[src/rtl/clock_set_controller.sv]
// clock_set_controller
//   Time-setting sequencer for the digital clock. MODE walks through
//   RUN -> SET_HOUR -> SET_MIN -> RUN. Leaving SET_MIN commits the edit with a
//   one-cycle load strobe. INC/DEC edit the active field with wrap-around.
//   An idle set state times out back to RUN without loading.
//
// Ports
//   clk, rst                 clock, synchronous active-high reset
//   mode/inc/dec_pressed_*   debounced button pulses and held levels
//   cur_hours/cur_minutes    live time, captured when editing starts
//   set_hours/set_minutes    edit registers
//   load                     one-cycle commit strobe
//   set_active, edit_field   editing indication (01 hours, 10 minutes)
//   blink                    display-on phase for the edited field
//
// Build option
//   CLOCK_SET_AUTOREPEAT_EN  hold-to-repeat stepping on INC/DEC
module clock_set_controller #(
  parameter int unsigned HOLD_CYCLES    = 50_000_000,
  parameter int unsigned REPEAT_CYCLES  = 10_000_000,
  parameter int unsigned TIMEOUT_CYCLES = 500_000_000,
  parameter int unsigned BLINK_CYCLES   = 25_000_000
) (
  input  logic       clk,
  input  logic       rst,
  input  logic       mode_pressed_pulse,
  input  logic       inc_pressed_pulse,
  input  logic       inc_pressed_status,
  input  logic       dec_pressed_pulse,
  input  logic       dec_pressed_status,
  input  logic [4:0] cur_hours,
  input  logic [5:0] cur_minutes,
  output logic [4:0] set_hours,
  output logic [5:0] set_minutes,
  output logic       load,
  output logic       set_active,
  output logic [1:0] edit_field,
  output logic       blink
);

  typedef enum logic [1:0] {ST_RUN = 2'd0, ST_SET_HOUR = 2'd1, ST_SET_MIN = 2'd2} state_e;

  localparam int TW = $clog2(TIMEOUT_CYCLES);
  localparam int BW = $clog2(BLINK_CYCLES);
  localparam logic [TW-1:0] TO_LAST = TW'(TIMEOUT_CYCLES - 1);
  localparam logic [BW-1:0] BL_LAST = BW'(BLINK_CYCLES - 1);

  state_e        state_q, state_d;
  logic [4:0]    set_hours_q, set_hours_d;
  logic [5:0]    set_minutes_q, set_minutes_d;
  logic          load_q, load_d;
  logic [TW-1:0] to_cnt_q, to_cnt_d;
  logic [BW-1:0] blink_cnt_q, blink_cnt_d;
  logic          blink_q, blink_d;

  logic in_set, activity, timeout;
  logic inc_step, dec_step, do_inc, do_dec;
  logic rpt_inc, rpt_dec;

  assign in_set   = (state_q != ST_RUN);
  assign activity = mode_pressed_pulse | inc_pressed_pulse | dec_pressed_pulse |
                    inc_pressed_status | dec_pressed_status;
  // Any button activity this cycle also resets the idle count, so it never aborts.
  assign timeout  = in_set && (to_cnt_q == TO_LAST) && !activity;

  // MODE wins over a same-cycle step; opposing steps cancel.
  assign inc_step = in_set & ~mode_pressed_pulse & (inc_pressed_pulse | rpt_inc);
  assign dec_step = in_set & ~mode_pressed_pulse & (dec_pressed_pulse | rpt_dec);
  assign do_inc   = inc_step & ~dec_step;
  assign do_dec   = dec_step & ~inc_step;

`ifdef CLOCK_SET_AUTOREPEAT_EN
  localparam int HW = $clog2((HOLD_CYCLES > REPEAT_CYCLES) ? HOLD_CYCLES : REPEAT_CYCLES);
  localparam logic [HW-1:0] HOLD_LAST = HW'(HOLD_CYCLES - 1);
  localparam logic [HW-1:0] REP_LAST  = HW'(REPEAT_CYCLES - 1);

  logic          hold_act_q, hold_act_d;
  logic          hold_rep_q, hold_rep_d;
  logic [HW-1:0] hold_cnt_q, hold_cnt_d;
  logic          one_held;

  assign one_held = inc_pressed_status ^ dec_pressed_status;

  // Armed by the press pulse; first step after HOLD_CYCLES, then every REPEAT_CYCLES.
  always_comb begin
    hold_act_d = hold_act_q;
    hold_rep_d = hold_rep_q;
    hold_cnt_d = hold_cnt_q;
    rpt_inc    = 1'b0;
    rpt_dec    = 1'b0;
    if (!in_set || mode_pressed_pulse || !one_held) begin
      hold_act_d = 1'b0;
      hold_rep_d = 1'b0;
      hold_cnt_d = '0;
    end else if (inc_pressed_pulse || dec_pressed_pulse) begin
      hold_act_d = 1'b1;
      hold_rep_d = 1'b0;
      hold_cnt_d = '0;
    end else if (hold_act_q) begin
      if (hold_cnt_q == (hold_rep_q ? REP_LAST : HOLD_LAST)) begin
        rpt_inc    = inc_pressed_status;
        rpt_dec    = dec_pressed_status;
        hold_rep_d = 1'b1;
        hold_cnt_d = '0;
      end else begin
        hold_cnt_d = hold_cnt_q + 1'b1;
      end
    end
  end

  always_ff @(posedge clk) begin
    if (rst) begin
      hold_act_q <= 1'b0;
      hold_rep_q <= 1'b0;
      hold_cnt_q <= '0;
    end else begin
      hold_act_q <= hold_act_d;
      hold_rep_q <= hold_rep_d;
      hold_cnt_q <= hold_cnt_d;
    end
  end
`else
  logic unused_hold_params;
  assign unused_hold_params = (HOLD_CYCLES >= 2) ^ (REPEAT_CYCLES >= 2);
  assign rpt_inc = 1'b0;
  assign rpt_dec = 1'b0;
`endif

  always_comb begin
    state_d       = state_q;
    set_hours_d   = set_hours_q;
    set_minutes_d = set_minutes_q;
    load_d        = 1'b0;
    case (state_q)
      ST_RUN: begin
        if (mode_pressed_pulse) begin
          state_d       = ST_SET_HOUR;
          set_hours_d   = cur_hours;
          set_minutes_d = cur_minutes;
        end
      end
      ST_SET_HOUR: begin
        if (mode_pressed_pulse) state_d = ST_SET_MIN;
        else if (timeout)       state_d = ST_RUN;
        if (do_inc) set_hours_d = (set_hours_q == 5'd23) ? 5'd0 : set_hours_q + 5'd1;
        if (do_dec) set_hours_d = (set_hours_q == 5'd0) ? 5'd23 : set_hours_q - 5'd1;
      end
      ST_SET_MIN: begin
        if (mode_pressed_pulse) begin
          state_d = ST_RUN;
          load_d  = 1'b1;
        end else if (timeout) begin
          state_d = ST_RUN;
        end
        if (do_inc) set_minutes_d = (set_minutes_q == 6'd59) ? 6'd0 : set_minutes_q + 6'd1;
        if (do_dec) set_minutes_d = (set_minutes_q == 6'd0) ? 6'd59 : set_minutes_q - 6'd1;
      end
      default: state_d = ST_RUN;
    endcase

    if (!in_set || activity || (state_d != state_q)) to_cnt_d = '0;
    else                                             to_cnt_d = to_cnt_q + 1'b1;

    // Restart the blink phase "on" whenever the user does something visible.
    if (state_d == ST_RUN) begin
      blink_d     = 1'b0;
      blink_cnt_d = '0;
    end else if ((state_d != state_q) || do_inc || do_dec) begin
      blink_d     = 1'b1;
      blink_cnt_d = '0;
    end else if (blink_cnt_q == BL_LAST) begin
      blink_d     = ~blink_q;
      blink_cnt_d = '0;
    end else begin
      blink_d     = blink_q;
      blink_cnt_d = blink_cnt_q + 1'b1;
    end
  end

  always_ff @(posedge clk) begin
    if (rst) begin
      state_q       <= ST_RUN;
      set_hours_q   <= '0;
      set_minutes_q <= '0;
      load_q        <= 1'b0;
      to_cnt_q      <= '0;
      blink_cnt_q   <= '0;
      blink_q       <= 1'b0;
    end else begin
      state_q       <= state_d;
      set_hours_q   <= set_hours_d;
      set_minutes_q <= set_minutes_d;
      load_q        <= load_d;
      to_cnt_q      <= to_cnt_d;
      blink_cnt_q   <= blink_cnt_d;
      blink_q       <= blink_d;
    end
  end

  assign set_hours   = set_hours_q;
  assign set_minutes = set_minutes_q;
  assign load        = load_q;
  assign set_active  = in_set;
  assign edit_field  = (state_q == ST_SET_HOUR) ? 2'b01 :
                       (state_q == ST_SET_MIN)  ? 2'b10 : 2'b00;
  assign blink       = blink_q;

endmodule

[config.mk]
export PLATFORM = ihp-sg13g2
export DESIGN_NAME = clock_set_controller
export DESIGN_NICKNAME = d
export VERILOG_FILES = /design/src/rtl/clock_set_controller.sv
export SDC_FILE = /design/constraint.sdc
export NUM_CORES = 1
export LEC_CHECK = 0
export ABC_AREA = 1
export BUFFER_PORTS_ARGS = -buffer_cell sg13g2_buf_2
export CAP_MARGIN = 25
export CORE_ASPECT_RATIO = 1.25
export CORE_MARGIN = 22
export CORE_UTILIZATION = 50
export CTS_BUF_LIST = sg13g2_buf_8
export DETAILED_ROUTE_END_ITERATION = 8
export GPL_ROUTABILITY_DRIVEN = 0
export PLACE_DENSITY_LB_ADDON = 0.05
export SLEW_MARGIN = 10
export SYNTH_ARGS = -nofsm -noshare
export SYNTH_HDL_FRONTEND = slang
export SYNTH_SLANG_ARGS = --single-unit
[constraint.sdc]
create_clock -name clk -period 2.6 [get_ports clk]
set_input_delay 0.52 -clock clk [delete_from_list [all_inputs] [get_ports clk]]
set_output_delay 0.52 -clock clk [all_outputs]
set_load 0.1 [all_outputs]
======== Word-level counts from Yosys, hierarchy flattened ========
Index checks and enable logic that the tools add are counted.
operators by class
  mux-type cells .......................... 22
  bitwise logic cells ..................... 14
  add/subtract/negate cells ............... 6
  reductions and logical operators ........ 22
  eq/ne operators ......................... 10
operators with widths
  operator                                          count
  two-way mux 6 bit                                 5
  adder 29 x 1 -> 29 bit, second input constant     1
  == test 29 bit, second input constant             1
  adder 25 x 1 -> 25 bit, second input constant     1
  == test 25 bit, second input constant             1
  two-way mux 5 bit                                 5
  two-way mux 2 bit                                 6
  case mux 6 bit (2 select lines)                   1
  case mux 5 bit (2 select lines)                   1
  nonzero test 2 bit                                4
  adder 6 x 1 -> 6 bit, second input constant       1
  == test 6 bit, second input constant              1
  logical NOT 6 bit                                 1
  != test 3 bit, second input constant              2
  case mux 2 bit (3 select lines)                   1
  AND reduction 3 bit                               2
  OR reduction 2 bit                                3
  subtractor 6 x 1 -> 6 bit, second input constant  1
  adder 5 x 1 -> 5 bit, second input constant       1
  bitwise AND 1 bit                                 5
  == test 5 bit, second input constant              1
  logical NOT 5 bit                                 1
  NOT 1 bit                                         5
  subtractor 5 x 1 -> 5 bit, second input constant  1
  other kinds (11)                                  22
word-level totals
  output and inout port bits .............. 16
  input port bits ......................... 18
  bits in registers ....................... 69
  word-level logic and storage cells ...... 81

======== Longest topological paths before layout ========
Gate-level depths: netlist of the first run.
  word-level depth ........................ 13
  gate-level depth with buffers ........... 20
  gate-level depth less buffers ........... 20

======== Least setup slack after synthesis of the first run ========
OpenSTA, ideal clock, no wires.
  path type ............................... register to register
  start ................................... register state_q[0]
  end ..................................... register blink_cnt_q[13]
  path buffers ............................ 1
  data required time ...................... 2.468 ns
  clock period less this slack ............ 2.043 ns
  cell stages (with the launch flop) ...... 13
  library setup time ...................... 0.132 ns
  setup slack ............................. 0.557 ns
  arrival ................................. 1.911 ns
  cells stage by stage .................... dfrbpq_1 -> inv_1 -> nor2_1 -> inv_1 -> nor2_1 -> nand2_1 -> a21o_1 -> inv_1 -> nor2_1 -> nor2_1 -> inv_1 -> buf_1 -> nor3_1
on the way
  cells in the longest elaborated chain, start to end .. 10
  elaborated cells between the ends (all ways) .. 23
  classes of those cells .................. eq/ne: 3; mux: 5; bitwise: 7; reduce/logical: 8
RTL lines
  element                                      RTL line  RTL
  start, declared                              48        state_e state_q, state_d;
  start signal, assigned                       190       state_q <= state_d;
  nonzero test 2 bit                           60        assign in_set = (state_q != ST_RUN);
  logical AND 1 bit (2 in a row)               64        assign timeout = in_set && (to_cnt_q == TO_LAST) && !activity;
  two-way mux 2 bit                            144, 152
  two-way mux 2 bit, on equally long branches  149, 143
  case mux 2 bit (3 select lines)              134       case (state_q)
  != test 2 bit                                168       end else if ((state_d != state_q) || do_inc || do_dec) begin
  logical OR 1 bit (2 in a row)                168
  OR reduction 4 bit (no source line) (*)      --
  end signal, assigned                         195       blink_cnt_q <= blink_cnt_d;
  end, declared                                53        logic [BW-1:0] blink_cnt_q, blink_cnt_d;
Every way passes the cells marked *; elsewhere a longest branch is shown, timed or not.
A chain may end at the register's enable or synchronous reset.

======== Worst setup path in the final report of the first run ========
  start ................................... register to_cnt_q[0]
  end ..................................... register to_cnt_q[28]
on the way
  cells in the longest elaborated chain, start to end .. 9
  elaborated cells between the ends (all ways) .. 11
  classes of those cells .................. add/sub: 1; eq/ne: 2; mux: 4; reduce/logical: 4
RTL lines
  element                                      RTL line  RTL
  start, declared                              52        logic [TW-1:0] to_cnt_q, to_cnt_d;
  start signal, assigned                       194       to_cnt_q <= to_cnt_d;
  == test 29 bit                               64
  logical AND 1 bit (2 in a row)               64
  two-way mux 2 bit                            144, 152
  two-way mux 2 bit, on equally long branches  149, 143
  case mux 2 bit (3 select lines)              134
  != test 2 bit                                161       if (!in_set || activity || (state_d != state_q)) to_cnt_d = '0;
  logical OR 1 bit                             161
  OR reduction 2 bit (no source line)          --
Several ways; a longest one is shown, not always the timed one.

==> run metrics, run 1 <==
outcome=complete, but fails checks; failing checks=fanout limit; FMAX=0.445 GHz; top cell type's share of synthesized area=51.4%; Hold Fails Final Rpt=0; Min-Delay Startpoint=blink_cnt_q[0]$_SDFF_PP0_; Initial Utilization=51.5%; P&R area growth vs syn=20.0%; Max Root-Sink Buffers=2; count of final max-slew check failures=0; Reg area=0.00338 mm^2; via count=3102; core area=0.0128 mm^2; Tightest Hold Check Type=reg2reg; share of cells above drive strength 1=10.4%; crit path capture type=register; Worst Hold Path EP=blink_cnt_q[0]$_SDFF_PP0_; TritonCTS buffer count=17; reg2reg end=to_cnt_q[28]$_SDFF_PP0_; Final Setup Violations=0; Fin Setup TNS=0 ns; crit-path max FO=5; largest net degree at the start of global routing=17; first-pass GRT wire length=17700 um; DRC Markers=0; commonest non-fill, non-tap cell in the layout=inv_1; final worst setup slack=0.354 ns; TAP cells=0; I/O pins=34; Worst-Margin Slew=0.288 ns; total track usage=6.14%; Multi-input gate area=0.00273 mm^2; mapped cell area=0.00657 mm^2; post-DP HPWL=8290 um; Setup Skew=0.00541 ns; CP Class=reg2reg; total gr overflow=0; YS warnings=1; later-pin clock latency in the skew report=0.22 ns; DRT Wirelength=10500 um; PD cells=312 mW/mm^2; R2R cell count=13; Worst setup SP type=register; CTS tree=built; RSZ-0062 raised after global routing=false; Reg2Reg Launch Point=to_cnt_q[0]$_SDFF_PP0_; leakage power=334 nW; commonest non-fill, non-tap cells in the layout=86 x inv_1, 81 x nor2_1, 69 x dfrbpq_1, 69 x tiehi, 55 x nand2_1; CTS Sinks=69; sequential area share after synthesis=51.4%; layout net count=607; Filler cells=682; die width=147 um; wire per inst=17.5 um; Worst-path clk slew=0.03 ns; vias per inst=5.19; H-tree depth=4; ranking of synthesized cells by area=dfrbpq_1 51%, nor2_1 8.9%, nor3_1 6.6%; required time of the critical path=2.70 ns; Slew headroom=88.5%; arrival time worst endpoint=2.35 ns; post-synthesis register bit count=69; port bufs=33; # rows=33; Cells after Synth=461; vias in the first global route=3147; max-fanout violation count=1; dpl ws=0.287 ns; drt initial violations=99; die height=172 um; die footprint=0.0252 mm^2; cell taking the most area after synthesis=dfrbpq_1; Mapped Avg Cell Area=14.3 um^2; Post-synth top flop=dfrbpq_1; hold depth=1; First-pass DRT Iterations=4; initial antenna violation count=0; R2R setup slack=0.35 ns; Clock Tree Root=buf_8; Routed Antenna Nets=0; ANT cells=0; Tmin final=2.25 ns; Synth cell types=25; fin crit share=86.4%; MaxCap Viol Count=0; Peak VDD IR=4.20 mV
## kinds of logic after synthesis
logic type             after synthesis  synth area share (%)
AO/OA/AOI/OAI                       63                  9.22
XOR/XNOR                             7                  1.55
buffers and inverters               81                  6.87
flip-flops                          69                  51.4
other                                1                 0.110
AND/OR/NAND/NOR                    240                  30.8
## metrics by stage
step / utilization (%) / cells / power (W) / hold slack, ns / area, um^2
final: 61.8 / 598 / 0.00246 / 0.267 / 7890
after global routing: 61.8 / 598 / 0.00254 / 0.289 / 7890
after CTS: 61.7 / 595 / 0.00248 / 0.267 / 7860
after detailed placement: 58.0 / 567 / 0.00168 / 0.259 / 7400
after global placement: 58.0 / 567 / 0.00168 / 0.255 / 7400
after floorplan: - / 529 / 0.00163 / 0.246 / 7070
## metal layers
| metal | GRT usage [%] | wire length [um] | vias up | part of all wire [%] |
|---|---|---|---|---|
| Metal1 | - | - | 1744 | - |
| Metal2 | 17.0 | 6080 | 1324 | 58 |
| Metal3 | 8.63 | 4170 | 34 | 40 |
| Metal4 | 0.113 | 208 | 0 | 2.0 |
| Metal5 | 0 | 0 | - | 0 |
## state kept, by name, indices dropped and copies added, names as in the netlist
name,flops
blink,1
blink_cnt_q,25
load,1
set_hours,5
set_minutes,6
state_q,2
to_cnt_q,29
## report_power, final
part           internal, W  switching [W]  total, W
logic            0.0000461       0.000146  0.000193
clock network     0.000487       0.000298  0.000786
registers          0.00146      0.0000157   0.00148
total              0.00200       0.000460   0.00246
## cell type report
cell class                 count  area share, %
sequential                    69           42.9
tie                           69           6.35
inverter                      75           5.18
clock inverter                11          0.759
timing repair buffer          47           5.13
clock buffer                  17           5.08
multi-input combinational    310           34.6
## how the worst max path moves through the flow
stage / slack, ns / to / cells after the start / start
final: 0.35 / to_cnt_q[28]$_SDFF_PP0_ / 13 / to_cnt_q[0]$_SDFF_PP0_
after global routing: 0.05 / to_cnt_q[28]$_SDFF_PP0_ / 13 / to_cnt_q[0]$_SDFF_PP0_
after CTS: 0.26 / to_cnt_q[28]$_SDFF_PP0_ / 12 / to_cnt_q[0]$_SDFF_PP0_
after detailed placement: 0.29 / to_cnt_q[27]$_SDFF_PP0_ / 12 / to_cnt_q[0]$_SDFF_PP0_
after global placement: 0.32 / to_cnt_q[27]$_SDFF_PP0_ / 12 / to_cnt_q[0]$_SDFF_PP0_
after floorplan: 0.56 / blink_cnt_q[13]$_SDFF_PP0_ / 12 / state_q[0]$_SDFF_PP0_
## repair_timing
action | 4_1_cts | 5_1_grt
setup endpoints to repair | 0 | 3
setup buffers | 0 | 3
resized for setup | 0 | 0
hold buffers | 0 | 0
## synth_stat cells, types with 6 or more instances
| cell | count |
|---|---|
| o21ai_1 | 20 |
| nand4_1 | 11 |
| nand2_1 | 55 |
| dfrbpq_1 | 69 |
| nor2b_1 | 8 |
| and2_1 | 6 |
| nand3_1 | 13 |
| nor2_1 | 81 |
| inv_1 | 75 |
| a21o_1 | 6 |
| a21oi_1 | 34 |
| nor3_1 | 48 |
| buf_1 | 6 |
| nor3_2 | 7 |
## worst max-delay path, cell delays in order (launching register included)
cell and delay [ns]:
dfrbpq_1 0.20, nand3_1 0.14, nor3_2 0.14, nand4_1 0.21, nor3_2 0.20, nand4_1 0.16, buf_2 0.12, nor3_2 0.13
nand4_1 0.25, nor3_2 0.22, nand4_1 0.17, nand2_1 0.06, nand2_1 0.05, nor2b_1 0.06
Power figures use the tool's default switching activity.
==> run 2: changes to the inputs <==
--- a/config.mk
+++ b/config.mk
@@ -10,7 +10,7 @@
 export CAP_MARGIN = 25
 export CORE_ASPECT_RATIO = 1.25
 export CORE_MARGIN = 22
-export CORE_UTILIZATION = 50
+export CORE_UTILIZATION = 47
 export CTS_BUF_LIST = sg13g2_buf_8
 export DETAILED_ROUTE_END_ITERATION = 8
 export GPL_ROUTABILITY_DRIVEN = 0
==> run 2 against run 1 <==
Net effect:
- the flow still finishes with violations (fanout limit)
- count of clock-buffer cells in the layout unchanged
- worst hold slack improved by 0.0025 ns
- global-route usage is 0.51 points lower
- register-to-register slack worse by 0.03 ns
==> run metrics, run 2 (same netlist as run 1, synthesis figures left out) <==
outcome=complete, but fails checks; failing checks=fanout limit; ANT cells=0; final worst setup slack=0.326 ns; Metal3 usage=8.15%; CTS tree=built; Top reg by flops=to_cnt_q; PostCTS Resize Cnt=0; crit path capture type=register; share of cells above drive strength 1=10.1%; P&R area growth vs syn=19.7%; total track usage=5.63%; first-pass GRT wire length=17000 um; layout net count=605; placed instance area=0.00741 mm^2; vias in the first global route=3063; arrival time worst endpoint=2.38 ns; Initial Utilization=48.4%; H-tree depth=4; TAP cells=0; fin crit share=87.5%; required time of the critical path=2.70 ns; port bufs=33; die height=176 um; postcts setup bufs=0; via count=3111; Routed Antenna Nets=0; R2R setup slack=0.33 ns; I/O pins=34; Final Setup Violations=0; wire per inst=17.0 um; Cells after DPL=568; post-DP HPWL=7980 um; Metal2 Use GR=15.2%; dpl ws=0.324 ns; Hold Fails Final Rpt=0; DRC Markers=0; die width=150 um; Fin Setup TNS=0 ns; Worst Hold Slack=0.270 ns; commonest non-fill, non-tap cell in the layout=inv_1; FMAX=0.440 GHz; total gr overflow=0; Setup Skew=0.00782 ns; First-pass DRT Iterations=4; Tightest Hold Check Type=reg2reg; GR peak layer=Metal2; PD cells=312 mW/mm^2; vias per inst=5.22; # hold bufs at CTS=0; Clock Tree Root=buf_8; MaxCap Viol Count=0; Worst-path clk slew=0.03 ns; commonest non-fill, non-tap cells in the layout=86 x inv_1, 81 x nor2_1, 69 x dfrbpq_1, 69 x tiehi, 55 x nand2_1; CP Class=reg2reg; Peak VDD IR=3.37 mV; # rows=34; final cell count without fillers=596; Metal4 usage=0%; largest net degree at the start of global routing=17; CTS Sinks=69; leakage power=381 nW; crit-path max FO=5; core area=0.0136 mm^2; Worst-Margin Slew=0.310 ns; Slew headroom=87.6%; later-pin clock latency in the skew report=0.23 ns; Worst setup SP type=register; count of final max-slew check failures=0; RSZ-0062 raised after global routing=false; Final Instance Area=0.00787 mm^2; drt initial violations=104; TritonCTS buffer count=17; DRT Wirelength=10200 um; max-fanout violation count=1; initial antenna violation count=0; Tmin final=2.27 ns; die footprint=0.0264 mm^2; max reg flops=29; Max Root-Sink Buffers=2
[run 2: cell types whose count changed in the layout (fill, tap and decap cells not counted)]
| cell | delta |
|---|---|
| buf_2 | -2 |
[run 2: where the power goes]
part / switching [W] / internal [W]
registers: 0.0000153 / 0.00146
clock network: 0.000294 / 0.000487
logic: 0.000146 / 0.0000462
[run 2: per-layer routing]
metal | routed length (um) | up-vias
Metal1 | - | 1748
Metal2 | 5890 | 1325
Metal3 | 4100 | 38
Metal4 | 166 | 0
Metal5 | 0 | -
[run 2: layout make-up]
| class | instances | area, um^2 |
|---|---|---|
| fill | 778 | 5700 |
| sequential | 69 | 3380 |
| multi-input combinational | 310 | 2730 |
| tie | 69 | 501 |
| inverter | 75 | 408 |
| clock buffer | 17 | 401 |
| timing repair buffer | 45 | 386 |
| clock inverter | 11 | 59.9 |
[run 2: critical path, stage by stage, from the launching register on]
cell	delay (ns)
dfrbpq_1	0.20
nand3_1	0.14
nor3_2	0.14
nand4_1	0.19
nor3_2	0.19
nand4_1	0.29
nor3_2	0.19
nand4_1	0.26
nor3_2	0.21
nand3_1	0.17
nor2b_2	0.08
nor2_1	0.04
nor2_1	0.04
[run 2: path summary, 6_finish.rpt]
check	from	end	depth (start not counted)
hold / removal	blink_cnt_q[0]$_SDFF_PP0_	blink_cnt_q[0]$_SDFF_PP0_	1
setup reg to reg	to_cnt_q[0]$_SDFF_PP0_	to_cnt_q[27]$_SDFF_PP0_	12
hold reg to reg	blink_cnt_q[0]$_SDFF_PP0_	blink_cnt_q[0]$_SDFF_PP0_	1
setup / recovery	to_cnt_q[0]$_SDFF_PP0_	to_cnt_q[27]$_SDFF_PP0_	12
[run 2: per-stage QoR]
stage          util (%)  power (W)
3_3_place_gp       54.6    0.00168
4_1_cts            58.0    0.00248
5_1_grt            58.0    0.00254
6_report           58.0    0.00245
2_1_floorplan         -    0.00163
3_5_place_dp       54.6    0.00168
